$ cat config.mk
export PLATFORM = asap7
export DESIGN_NAME = flit_rx_monitor_flat
export DESIGN_NICKNAME = d
export VERILOG_FILES = /design/src/rtl/flit_rx_monitor_if.sv /design/src/rtl/flit_rx_monitor.sv /design/src/flat_wrapper.sv
export SDC_FILE = /design/constraint.sdc
export NUM_CORES = 1
export LEC_CHECK = 0
export ABC_AREA = 1
export BUFFER_PORTS_ARGS = -buffer_cell BUFx3_ASAP7_75t_R
export CORE_ASPECT_RATIO = 2
export CORE_UTILIZATION = 46
export CORNER = WC
export DETAILED_ROUTE_END_ITERATION = 12
export PLACE_DENSITY = 0.73
export SLEW_MARGIN = 40
export SYNTH_ARGS = -nofsm -noshare
export SYNTH_HDL_FRONTEND = slang
export SYNTH_SLANG_ARGS = --single-unit
$ cat constraint.sdc
# times in ps, capacitances in fF
create_clock -name clk -period 2370 [get_ports clk]
set_input_delay 474 -clock clk [delete_from_list [all_inputs] [get_ports clk]]
set_output_delay 474 -clock clk [all_outputs]
set_load 2 [all_outputs]
$ cat src/rtl/flit_rx_monitor_if.sv
// Flit stream bundle between a router crossbar output mux (master) and a receive monitor (slave).
interface flit_rx_monitor_if #(
    parameter int unsigned DATAW = 66,
    parameter int unsigned VCHW  = 2
);
    logic [DATAW-1:0] idata;
    logic             ivalid;
    logic [VCHW-1:0]  ivch;

    modport master (output idata, output ivalid, output ivch);
    modport slave  (input  idata, input  ivalid, input  ivch);
endinterface

$ cat src/rtl/flit_rx_monitor.sv
// Receive-side flit stream monitor: HEAD/DATA/TAIL framing checks plus packet, flit, cycle and toggle statistics.
// Optional length check on TAIL is built only when MON_LEN_CHECK_EN is defined.
module flit_rx_monitor #(
    parameter int unsigned DATAW = 66,
    parameter int unsigned VCHW  = 2,
    parameter int unsigned CNTW  = 32,
    parameter int unsigned TGLW  = 40
`ifdef MON_LEN_CHECK_EN
    ,
    parameter int unsigned EXP_LEN = 20
`endif
) (
    input  logic                    clk,
    input  logic                    rst_,
    flit_rx_monitor_if.slave        flit,
    input  logic                    en,
    input  logic                    clr,
    output logic                    busy,
    output logic [CNTW-1:0]         pkt_cnt,
    output logic [CNTW-1:0]         flit_cnt,
    output logic [CNTW-1:0]         cyc_cnt,
    output logic [7:0]              last_len,
    output logic [TGLW-1:0]         tgl_acc,
    output logic                    err_frame,
    output logic                    err_vch,
    output logic                    err_len
);

    localparam int unsigned POPW = $clog2(DATAW + 1);

    typedef enum logic [1:0] {
        T_NONE = 2'b00,
        T_HEAD = 2'b01,
        T_TAIL = 2'b10,
        T_DATA = 2'b11
    } flit_type_e;

    typedef enum logic {
        S_IDLE = 1'b0,
        S_BODY = 1'b1
    } state_e;

    logic [DATAW-1:0] idata;
    logic             ivalid;
    logic [VCHW-1:0]  ivch;
    flit_type_e       ftype;

    assign idata  = flit.idata;
    assign ivalid = flit.ivalid;
    assign ivch   = flit.ivch;
    assign ftype  = flit_type_e'(idata[DATAW-1 -: 2]);

    state_e           state_q,     state_d;
    logic [7:0]       len_q,       len_d;
    logic [VCHW-1:0]  cur_vch_q,   cur_vch_d;
    logic [DATAW-1:0] prev_idata_q, prev_idata_d;
    logic [CNTW-1:0]  pkt_cnt_q,   pkt_cnt_d;
    logic [CNTW-1:0]  flit_cnt_q,  flit_cnt_d;
    logic [CNTW-1:0]  cyc_cnt_q,   cyc_cnt_d;
    logic [7:0]       last_len_q,  last_len_d;
    logic [TGLW-1:0]  tgl_acc_q,   tgl_acc_d;
    logic             err_frame_q, err_frame_d;
    logic             err_vch_q,   err_vch_d;

    logic             frame_evt;
    logic             vch_evt;
    logic             tail_evt;
    logic [POPW-1:0]  pop;
    logic [TGLW:0]    tgl_sum;

    function automatic logic [CNTW-1:0] sat_inc(input logic [CNTW-1:0] v);
        return (&v) ? v : v + CNTW'(1);
    endfunction

    // Framing FSM: only valid flits move it; idle cycles hold state, len and cur_vch.
    always_comb begin
        state_d   = state_q;
        len_d     = len_q;
        cur_vch_d = cur_vch_q;
        frame_evt = 1'b0;
        vch_evt   = 1'b0;
        tail_evt  = 1'b0;
        if (ivalid) begin
            case (state_q)
                S_IDLE: begin
                    if (ftype == T_HEAD) begin
                        state_d   = S_BODY;
                        len_d     = '0;
                        cur_vch_d = ivch;
                    end else begin
                        frame_evt = 1'b1;
                    end
                end
                S_BODY: begin
                    vch_evt = (ivch != cur_vch_q);
                    case (ftype)
                        T_DATA: begin
                            if (len_q != '1) begin
                                len_d = len_q + 8'd1;
                            end
                        end
                        T_TAIL: begin
                            tail_evt = 1'b1;
                            state_d  = S_IDLE;
                        end
                        T_HEAD: begin
                            frame_evt = 1'b1;
                            len_d     = '0;
                            cur_vch_d = ivch;
                        end
                        T_NONE: begin
                            frame_evt = 1'b1;
                            state_d   = S_IDLE;
                        end
                        default: ;
                    endcase
                end
                default: state_d = S_IDLE;
            endcase
        end
    end

    always_comb begin
        pop     = POPW'($countones(idata ^ prev_idata_q));
        tgl_sum = {1'b0, tgl_acc_q} + (TGLW + 1)'(pop);
    end

    // Statistics and sticky flags; clr overrides en and any same-cycle event.
    always_comb begin
        prev_idata_d = idata;
        pkt_cnt_d    = pkt_cnt_q;
        flit_cnt_d   = flit_cnt_q;
        cyc_cnt_d    = cyc_cnt_q;
        last_len_d   = last_len_q;
        tgl_acc_d    = tgl_acc_q;
        err_frame_d  = err_frame_q;
        err_vch_d    = err_vch_q;
        if (clr) begin
            pkt_cnt_d   = '0;
            flit_cnt_d  = '0;
            cyc_cnt_d   = '0;
            last_len_d  = '0;
            tgl_acc_d   = '0;
            err_frame_d = 1'b0;
            err_vch_d   = 1'b0;
        end else begin
            if (en) begin
                cyc_cnt_d = sat_inc(cyc_cnt_q);
                tgl_acc_d = tgl_sum[TGLW] ? '1 : tgl_sum[TGLW-1:0];
                if (ivalid) begin
                    flit_cnt_d = sat_inc(flit_cnt_q);
                end
                if (tail_evt) begin
                    pkt_cnt_d = sat_inc(pkt_cnt_q);
                end
            end
            if (tail_evt) begin
                last_len_d = len_q;
            end
            err_frame_d = err_frame_q | frame_evt;
            err_vch_d   = err_vch_q | vch_evt;
        end
    end

    always_ff @(posedge clk or negedge rst_) begin
        if (!rst_) begin
            state_q      <= S_IDLE;
            len_q        <= '0;
            cur_vch_q    <= '0;
            prev_idata_q <= '0;
            pkt_cnt_q    <= '0;
            flit_cnt_q   <= '0;
            cyc_cnt_q    <= '0;
            last_len_q   <= '0;
            tgl_acc_q    <= '0;
            err_frame_q  <= 1'b0;
            err_vch_q    <= 1'b0;
        end else begin
            state_q      <= state_d;
            len_q        <= len_d;
            cur_vch_q    <= cur_vch_d;
            prev_idata_q <= prev_idata_d;
            pkt_cnt_q    <= pkt_cnt_d;
            flit_cnt_q   <= flit_cnt_d;
            cyc_cnt_q    <= cyc_cnt_d;
            last_len_q   <= last_len_d;
            tgl_acc_q    <= tgl_acc_d;
            err_frame_q  <= err_frame_d;
            err_vch_q    <= err_vch_d;
        end
    end

`ifdef MON_LEN_CHECK_EN
    logic err_len_q, err_len_d;

    always_comb begin
        err_len_d = err_len_q;
        if (clr) begin
            err_len_d = 1'b0;
        end else if (tail_evt && (len_q != 8'(EXP_LEN))) begin
            err_len_d = 1'b1;
        end
    end

    always_ff @(posedge clk or negedge rst_) begin
        if (!rst_) begin
            err_len_q <= 1'b0;
        end else begin
            err_len_q <= err_len_d;
        end
    end

    assign err_len = err_len_q;
`else
    assign err_len = 1'b0;
`endif

    assign busy      = (state_q == S_BODY);
    assign pkt_cnt   = pkt_cnt_q;
    assign flit_cnt  = flit_cnt_q;
    assign cyc_cnt   = cyc_cnt_q;
    assign last_len  = last_len_q;
    assign tgl_acc   = tgl_acc_q;
    assign err_frame = err_frame_q;
    assign err_vch   = err_vch_q;

endmodule

$ cat src/flat_wrapper.sv
// flat-port wrapper written by rule: the top's interface ports become plain ports
module flit_rx_monitor_flat 
#(
    parameter int unsigned DATAW = 66,
    parameter int unsigned VCHW  = 2,
    parameter int unsigned CNTW  = 32,
    parameter int unsigned TGLW  = 40

)
  (clk, rst_, en, clr, busy, pkt_cnt, flit_cnt, cyc_cnt, last_len, tgl_acc, err_frame, err_vch, err_len, flit_idata, flit_ivalid, flit_ivch);
  flit_rx_monitor_if #(.DATAW(DATAW), .VCHW(VCHW)) flit_i ();
  input  logic clk;
  input  logic rst_;
  input  logic en;
  input  logic clr;
  output logic busy;
  output logic [CNTW-1:0] pkt_cnt;
  output logic [CNTW-1:0] flit_cnt;
  output logic [CNTW-1:0] cyc_cnt;
  output logic [7:0] last_len;
  output logic [TGLW-1:0] tgl_acc;
  output logic err_frame;
  output logic err_vch;
  output logic err_len;
  input wire logic [$bits(flit_i.idata)-1:0] flit_idata;
  input wire logic [$bits(flit_i.ivalid)-1:0] flit_ivalid;
  input wire logic [$bits(flit_i.ivch)-1:0] flit_ivch;
  assign flit_i.idata = flit_idata;
  assign flit_i.ivalid = flit_ivalid;
  assign flit_i.ivch = flit_ivch;
  flit_rx_monitor #(.DATAW(DATAW), .VCHW(VCHW), .CNTW(CNTW), .TGLW(TGLW)) u_core (.clk(clk), .rst_(rst_), .flit(flit_i), .en(en), .clr(clr), .busy(busy), .pkt_cnt(pkt_cnt), .flit_cnt(flit_cnt), .cyc_cnt(cyc_cnt), .last_len(last_len), .tgl_acc(tgl_acc), .err_frame(err_frame), .err_vch(err_vch), .err_len(err_len));
endmodule
* Word-level counts from Yosys, hierarchy flattened
Cells that the tools add are included.
** Operators by class
- Add/subtract/negate cells :: 70
- Multipliers :: 0
- Div/mod/pow operators :: 0
- $lt $le $gt $ge :: 0
- Eq/ne operators :: 11
- Shifts and indexed selects :: 0
- Mux-type cells :: 35
- Bitwise gates (word level) :: 4
- Reduce and logical (&&, ||, !) cells :: 14
** Operator list (number)
- $mux W32 :: 11
- $add A7 B7 Y7 :: 32
- $mux W40 :: 3
- $add A32 B1 Y32 const B :: 3
- $reduce_and A32 Y1 :: 3
- $add A1 B1 Y2 :: 33
- $xor A66 B66 Y66 :: 1
- $add A40 B7 Y41 :: 1
- $mux W8 :: 4
- $pmux W8 S2 :: 2
- $mux W1 :: 12
- $add A8 B1 Y8 const B :: 1
- $ne A8 B8 Y1 const B :: 1
- $ne A2 B2 Y1 const B :: 3
- $ne A3 B3 Y1 const B :: 2
- $reduce_and A3 Y1 :: 2
- $reduce_bool A2 Y1 :: 3
- $eq A2 B2 Y1 const B :: 2
- $pmux W1 S2 :: 2
- $reduce_and A2 Y1 :: 2
- $reduce_and A4 Y1 :: 1
- $reduce_or A2 Y1 :: 2
- $eq A2 B1 Y1 const B :: 1
- $logic_not A2 Y1 :: 1
- 5 further kinds :: 6
** Storage, ports and cells
- Bits in registers :: 223
- Latch bits :: 0
- RAM bits :: 0
- ROM bits :: 0
- Input bits :: 73
- Word-level logic and storage cells :: 145
- Memories :: 0

* Logic depth before layout (Yosys ltp)
Gate-level depths: netlist (run 1).
- Depth after elaboration :: 12
- Mapped depth :: 35

* Worst setup path before layout (run 1)
No wires, ideal clock.
- Path kind :: in2reg
- Start :: input port flit_idata[62]
- End :: register u_core.tgl_acc_q[7], in the netlist u_core.tgl_acc[7]
- Library setup time :: 41.1 ps
- Arrival time :: 1894.9 ps
- Setup slack :: 434.1 ps
- Stages :: 30
- Buffers on the path :: 1
- Cells stage by stage :: XOR2x2 -> NOR2x1 -> FAx1 -> INVx1 -> FAx1 -> FAx1 -> FAx1 -> INVx1 -> FAx1 -> INVx1 -> FAx1 -> INVx1 -> FAx1 -> INVx1 -> FAx1 -> INVx1 -> NOR2x1 -> OAI21x1 -> INVx2 -> NAND2x1 -> AOI21x1 -> NOR2x2 -> NAND3x1 -> AOI21x1 -> NAND2x2 -> NOR2x2 -> INVx3 -> BUFx6f -> OA21x2 -> OAI22x1
** Between the ends
- Word-level cells in the longest chain between the ends :: 12
** Ends and longest elaborated chain
- from (decl) :: line flat_wrapper.sv:25 : input wire logic [$bits(flit_i.idata)-1:0] flit_idata;
- $xor A66 B66 Y66 :: line flit_rx_monitor.sv:124 : pop = POPW'($countones(idata ^ prev_idata_q));
- $add A1 B1 Y2 (implied by the code) :: line flit_rx_monitor.sv:124
- $add A7 B7 Y7 (implied by the code) (6 in a row) :: line flit_rx_monitor.sv:124
- $add A40 B7 Y41 :: line flit_rx_monitor.sv:125 : tgl_sum = {1'b0, tgl_acc_q} + (TGLW + 1)'(pop);
- $mux W40 :: line flit_rx_monitor.sv:149 : tgl_acc_d = tgl_sum[TGLW] ? '1 : tgl_sum[TGLW-1:0];
- $mux W40 :: line flit_rx_monitor.sv:147 : if (en) begin
- $mux W40 :: line flit_rx_monitor.sv:138 : if (clr) begin
- to (signal assigned) :: line flit_rx_monitor.sv:187 : tgl_acc_q <= tgl_acc_d;
- to (decl) :: line flit_rx_monitor.sv:61 : logic [TGLW-1:0] tgl_acc_q, tgl_acc_d;
Every way passes these cells. The select of a mux whose other input is x is not followed.
A chain may end at the register's enable or synchronous reset.

* Worst setup path after layout (run 1)
- Start :: input port flit_idata[64]
- End :: register u_core.tgl_acc_q[27], in the netlist u_core.tgl_acc[27]
** Between the ends
- Word-level cells in the longest chain between the ends :: 7
** Ends and longest elaborated chain (line)
- $xor A66 B66 Y66 :: flit_rx_monitor.sv:124
- $add A1 B1 Y2 (implied by the code) :: flit_rx_monitor.sv:124
- $add A7 B7 Y7 (implied by the code) :: flit_rx_monitor.sv:124
- $add A40 B7 Y41 :: flit_rx_monitor.sv:125
- $mux W40 :: flit_rx_monitor.sv:149
- $mux W40 :: flit_rx_monitor.sv:147
- $mux W40 :: flit_rx_monitor.sv:138
Every way passes these cells. The select of a mux whose other input is x is not followed.

==> impl_metrics.tcl, run 1 <==
set metrics [dict create \
    cts_root_buf "BUFx8" \
    cpLargestDelayFamily "adder cells" \
    netlist_top_cells_count "INVx1 (309), DFFASRHQNx1 (223), NOR2x1 (136)" \
    synthesis.area_um2 215 \
    drcViolationCount 0 \
    grtUsagem4_pct 2.38 \
    slew_violations 0 \
    end_kind "flop" \
    first_pass_iters 4 \
    critPathBufInv 12 \
    worstRegToRegCells 33 \
    dieArea_um2 562 \
    arrival_ps 2123 \
    place_hpwl_mm 3.61 \
    worst_ep_required_time_ps 2447 \
    r2r_slack_ps 619 \
    ys_seq_elements 223 \
    fin_nets 2123 \
    tns_ps 0 \
    clkLatencyLatePin_ps 124 \
    timing.max_cap.violations 0 \
    avgSynthCellArea_um2 0.139 \
    core_um2 460 \
    hold_buffers 0 \
    diodes 0 \
    crit_type "input pin to flop" \
    finalWirelength_mm 4.48 \
    use_m2_pct 19.3 \
    period_needed_ps 2046 \
    grtUsagem3_pct 22.4 \
    grt_pass1_vias 14200 \
    worst_slew_pin_slew_ps 183 \
    die_x_um 17.3 \
    hp-class "flop to flop" \
    yosysSeqAreaShare_pct 39.4 \
    netlist_instances 1546 \
    synthArstFlopShare_pct 100 \
    hold_end "u_core.flit_cnt[19]$_DFFE_PN0P_" \
    yosysMostFrequentCell "INVx1" \
    rsz0062_at_grt "false" \
    fin_skew_ps 13.5 \
    synth_top_area_cell "DFFASRHQNx1" \
    area_growth_pct 19.4 \
    num_vias 14500 \
    grt_max_degree 80 \
    drive_above_1_share_pct 26.3 \
    wl_per_cell_um 2.01 \
    grt_pass1_wl_mm 7.19 \
    clk_pin_slew_ps 24 \
    hold_depth 1 \
    cp_num_cells 34 \
    synthFlopType "DFFASRHQNx1" \
    relSlewSlack_pct 42.8 \
    ys_warn_count 1 \
    drtIter0Drc 257 \
    ctsResizeCount 0 \
    cp-start-kind "input pin" \
    io_pins 221 \
    placementRows 112 \
    cts_tree "done" \
    synth_top_area_share_pct 39.4 \
    fmax_mhz 489 \
    crit_path_top_delay_cell "FAx1" \
    fin_crit_sh_pct 86.3 \
    synth.distinct_cells 44 \
    r2r_start "u_core.prev_idata_q[64]$_DFF_PN0_" \
    gp_congestion 0.568 \
    via_per_inst 6.53 \
    cts_buffers 14 \
    final_hold_viol_count 0 \
    status "finished clean" \
    r2r_end "u_core.tgl_acc[27]$_DFFE_PN0P_" \
    clock_tree.htree_level_count 1 \
    slowest_delay_ps 119 \
    synth_area_leaders "DFFASRHQNx1 (39%), XOR2x2 (8.8%), INVx1 (6.3%), FAx1 (5.7%), NOR2x1 (5.5%)" \
    io_buffers 219 \
    cts_setup_buffers 0 \
    clock-sinks 223 \
    fp.dieH_um 32.6 \
    grt_usage_pct 9.60 \
    initial_utilization_pct 46.6 \
    setup_viol 0 \
    antenna_left 0 \
    globalRoute.busiestLayer "M3" \
    hp-start "u_core.flit_cnt[19]$_DFFE_PN0P_" \
    clock_path_buffers 3 \
    overflow 0 \
    cp_max_fo 15 \
]
routing by layer:
metal	wire, um	vias up
M7	0	-
M6	0	0
M4	404	112
M2	1430	8228
M3	2500	791
M5	133	0
M1	-	5371
flip-flops by register name, summed over array words and instances (netlist names):
signal and count:
u_core.prev_idata_q 66, u_core.tgl_acc 40, u_core.cyc_cnt 32, u_core.flit_cnt 32, u_core.pkt_cnt 32, u_core.last_len 8, u_core.len_q 8, u_core.cur_vch_q 2
u_core.busy 1, u_core.err_frame 1, u_core.err_vch 1
cells by family (layout without fill, tap and decap cells):
| group | Yosys count | count (layout) | synth area share, % |
|---|---|---|---|
| and+or+nand+nor | 468 | 468 | 20.7 |
| other | 2 | 224 | 0.0407 |
| xor gates and xnor gates | 126 | 126 | 9.41 |
| DFF | 223 | 223 | 39.4 |
| buffers and inverters | 362 | 592 | 8.32 |
| AOI/OAI and AO/OA | 300 | 300 | 16.1 |
| adders and majority gates | 65 | 65 | 6.01 |
stage by stage:
stage	cell area (um^2)	setup WS, ps	util [%]	hold WS [ps]	std cells
5_1_grt	256	230	55.6	84.8	2222
3_3_place_gp	248	210	53.8	80.7	2181
2_1_floorplan	224	434	-	78.7	1768
4_1_cts	254	291	55.3	82.4	2213
6_report	256	324	55.6	81.5	2222
3_5_place_dp	249	168	54.0	82.8	2189
how the worst max path moves through the flow:
stage / start / endpoint
6_report: flit_idata[64] / u_core.tgl_acc[27]$_DFFE_PN0P_
5_1_grt: flit_idata[64] / u_core.tgl_acc[18]$_DFFE_PN0P_
2_1_floorplan: flit_idata[62] / u_core.tgl_acc[7]$_DFFE_PN0P_
3_5_place_dp: flit_idata[64] / u_core.tgl_acc[17]$_DFFE_PN0P_
3_3_place_gp: flit_idata[64] / u_core.tgl_acc[5]$_DFFE_PN0P_
4_1_cts: flit_idata[64] / u_core.tgl_acc[18]$_DFFE_PN0P_
cells in the final DEF (no fill, tap or decap), types with 32 or more instances in the layout:
cell type    instances
AND3x1              80
TIEHIx1            223
NAND2x1            104
BUFx3              225
XOR2x2             118
OA21x2              32
DFFASRHQNx1        223
AO21x1              46
INVx1              304
FAx1                60
OAI21x1             84
AND2x2              50
NOR2x1             136
AOI21x1             91
worst register-to-register path: cells and delay by family, from the launching register on:
family | cells | stage delay, ps
AO/OA/AOI/OAI | 5 | 212
XOR/XNOR | 1 | 61
adder cells (fa/ha/maj) | 9 | 656
AND/OR/NAND/NOR | 7 | 268
flip-flops | 1 | 89
buffers and inverters | 11 | 423
layout make-up:
class / count / area, um^2
Timing Repair Buffer: 249 / 23.3
Clock buffer: 16 / 4.30
Multi-Input combinational cell: 959 / 112
Fill cell: 2434 / 204
Tie cell: 224 / 9.80
Clock inverter: 8 / 1.33
Sequential cell: 223 / 84.5
Tap cell: 224 / 6.53
Inverter: 319 / 14.2
Power of run 1 is left out: the tool's default activity adds up to more than one toggle a clock period on the data nets, which glitch-free logic cannot reach.
==> run 2, diff against run 1 <==
--- a/config.mk
+++ b/config.mk
@@ -7,12 +7,14 @@
 export LEC_CHECK = 0
 export ABC_AREA = 1
 export BUFFER_PORTS_ARGS = -buffer_cell BUFx3_ASAP7_75t_R
+export CAP_MARGIN = 20
 export CORE_ASPECT_RATIO = 2
-export CORE_UTILIZATION = 46
+export CORE_UTILIZATION = 55
 export CORNER = WC
 export DETAILED_ROUTE_END_ITERATION = 12
-export PLACE_DENSITY = 0.73
+export PLACE_DENSITY = 0.83
 export SLEW_MARGIN = 40
 export SYNTH_ARGS = -nofsm -noshare
 export SYNTH_HDL_FRONTEND = slang
 export SYNTH_SLANG_ARGS = --single-unit
+export TNS_END_PERCENT = 100
==> impl_metrics.tcl, run 2 (synthesized netlist as in run 1, its figures left out) <==
set metrics [dict create \
    status "finished clean" \
    clock_path_buffers 3 \
    diodes 0 \
    multi_input_area_um2 112 \
    largest_reg_flops 66 \
    startpoint "flit_idata[64]" \
    ctsResizeCount 0 \
    place_hpwl_mm 3.60 \
    slew_violations 0 \
    fin_skew_ps 10.6 \
    relSlewSlack_pct 42.9 \
    timing.max_cap.violations 0 \
    fp.dieH_um 29.9 \
    gp_congestion 0.590 \
    num_vias 14700 \
    core_um2 387 \
    clk_pin_slew_ps 25 \
    drcViolationCount 0 \
    setup_viol 0 \
    nFillCells 1957 \
    first_pass_iters 4 \
    arrival_ps 2148 \
    fmax_mhz 482 \
    dieArea_um2 478 \
    finalWirelength_mm 4.45 \
    layout_commonest_cell "INVx1" \
    worst_slew_pin_slew_ps 183 \
    grt_max_degree 79 \
    cp-endpoint "u_core.tgl_acc[5]$_DFFE_PN0P_" \
    grt_pass1_wl_mm 7.07 \
    grt_pass1_vias 14300 \
    r2r_slack_ps 587 \
    placementRows 103 \
    cts_setup_buffers 0 \
    drtIter0Drc 246 \
    hold_buffers 0 \
    regArea_um2 84.5 \
    fin_nets 2121 \
    slowest_delay_ps 119 \
    fin_area_um2 255 \
    wl_per_cell_um 2.02 \
    cp_max_fo 19 \
    grt_usage_pct 11.1 \
    crit_type "input pin to flop" \
    antenna_left 0 \
    overflow 0 \
    area_growth_pct 18.6 \
    r2r_start "u_core.prev_idata_q[62]$_DFF_PN0_" \
    tns_ps 0 \
    clock_tree.htree_level_count 1 \
    clkLatencyLatePin_ps 115 \
    io_buffers 219 \
    worstRegToRegCells 33 \
    cts_buffers 13 \
    crit_path_top_delay_cell "FAx1" \
    hp-class "flop to flop" \
    final_cell_mix "INVx1 (304), BUFx3 (224), DFFASRHQNx1 (223), TIEHIx1 (223), NOR2x1 (136)" \
    final_hold_viol_count 0 \
    period_needed_ps 2074 \
    cts_root_buf "BUFx8" \
    r2r_end "u_core.tgl_acc[5]$_DFFE_PN0P_" \
    clock-sinks 223 \
    cp-start-kind "input pin" \
    cts_tree "done" \
    rsz0062_at_grt "false" \
    top_register "u_core.prev_idata_q" \
    die_x_um 16.0 \
    via_per_inst 6.66 \
    fin_crit_sh_pct 87.5 \
    initial_utilization_pct 55.4 \
    end_kind "flop" \
    worst_ep_required_time_ps 2443 \
    place_area_um2 248 \
    drive_above_1_share_pct 26.1 \
    io_pins 221 \
]
==> run 2: changes by cell type in the layout (fill, tap and decap cells not counted), sizes merged <==
cell	previous run	this run
BUF	265	263
INV	325	323
CKINVDC	2	1
==> run 2: layout make-up <==
type / count / area share, %
tap: 206 / 2.36
sequential: 223 / 33.2
clock buffer: 15 / 1.62
multi-input combinational: 959 / 44.1
timing repair buffer: 248 / 9.04
tie: 224 / 3.85
inverter: 319 / 5.59
clock inverter: 5 / 0.269
==> run 2: worst max-delay path, delay by kind of cell <==
| family | cells | cell delay, ps |
|---|---|---|
| buffers and inverters | 12 | 449 |
| adders and majority gates | 9 | 672 |
| and+or+nand+nor | 8 | 316 |
| xor gates and xnor gates | 1 | 56 |
| AOI/OAI and AO/OA | 4 | 170 |
==> run 2: routing by layer <==
layer | wire length [um] | GRT usage (%) | vias up
M1 | - | - | 5366
M2 | 1320 | 22.1 | 8220
M3 | 2500 | 26.1 | 955
M4 | 483 | 2.83 | 115
M5 | 139 | 2.52 | 0
M6 | 0 | 0 | 0
M7 | 0 | 0 | -
==> run 2: stage by stage <==
| step | worst slack, ps | hold slack (ps) | cells | utilization (%) |
|---|---|---|---|---|
| after detailed placement | 178 | 82.5 | 2167 | 64.0 |
| final | 296 | 81.7 | 2199 | 65.7 |
| after floorplan | 434 | 78.7 | 1768 | - |
| after global placement | 210 | 82.0 | 2163 | 63.8 |
| after CTS | 299 | 82.2 | 2187 | 65.3 |
| after global routing | 204 | 84.3 | 2199 | 65.7 |
==> run 2: worst min path at each step <==
| stage | from | endpoint | slack (ps) | cells after the start |
|---|---|---|---|---|
| finish | u_core.flit_cnt[11]$_DFFE_PN0P_ | u_core.flit_cnt[11]$_DFFE_PN0P_ | 82 | 1 |
| global route | u_core.flit_cnt[12]$_DFFE_PN0P_ | u_core.flit_cnt[12]$_DFFE_PN0P_ | 84 | 1 |
| CTS | u_core.flit_cnt[11]$_DFFE_PN0P_ | u_core.flit_cnt[11]$_DFFE_PN0P_ | 82 | 1 |
| detailed placement | u_core.flit_cnt[11]$_DFFE_PN0P_ | u_core.flit_cnt[11]$_DFFE_PN0P_ | 82 | 1 |
| global placement | u_core.flit_cnt[11]$_DFFE_PN0P_ | u_core.flit_cnt[11]$_DFFE_PN0P_ | 82 | 1 |
| floorplan | u_core.flit_cnt[11]$_DFFE_PN0P_ | u_core.flit_cnt[11]$_DFFE_PN0P_ | 79 | 1 |
Power of run 2 is left out for the same reason.
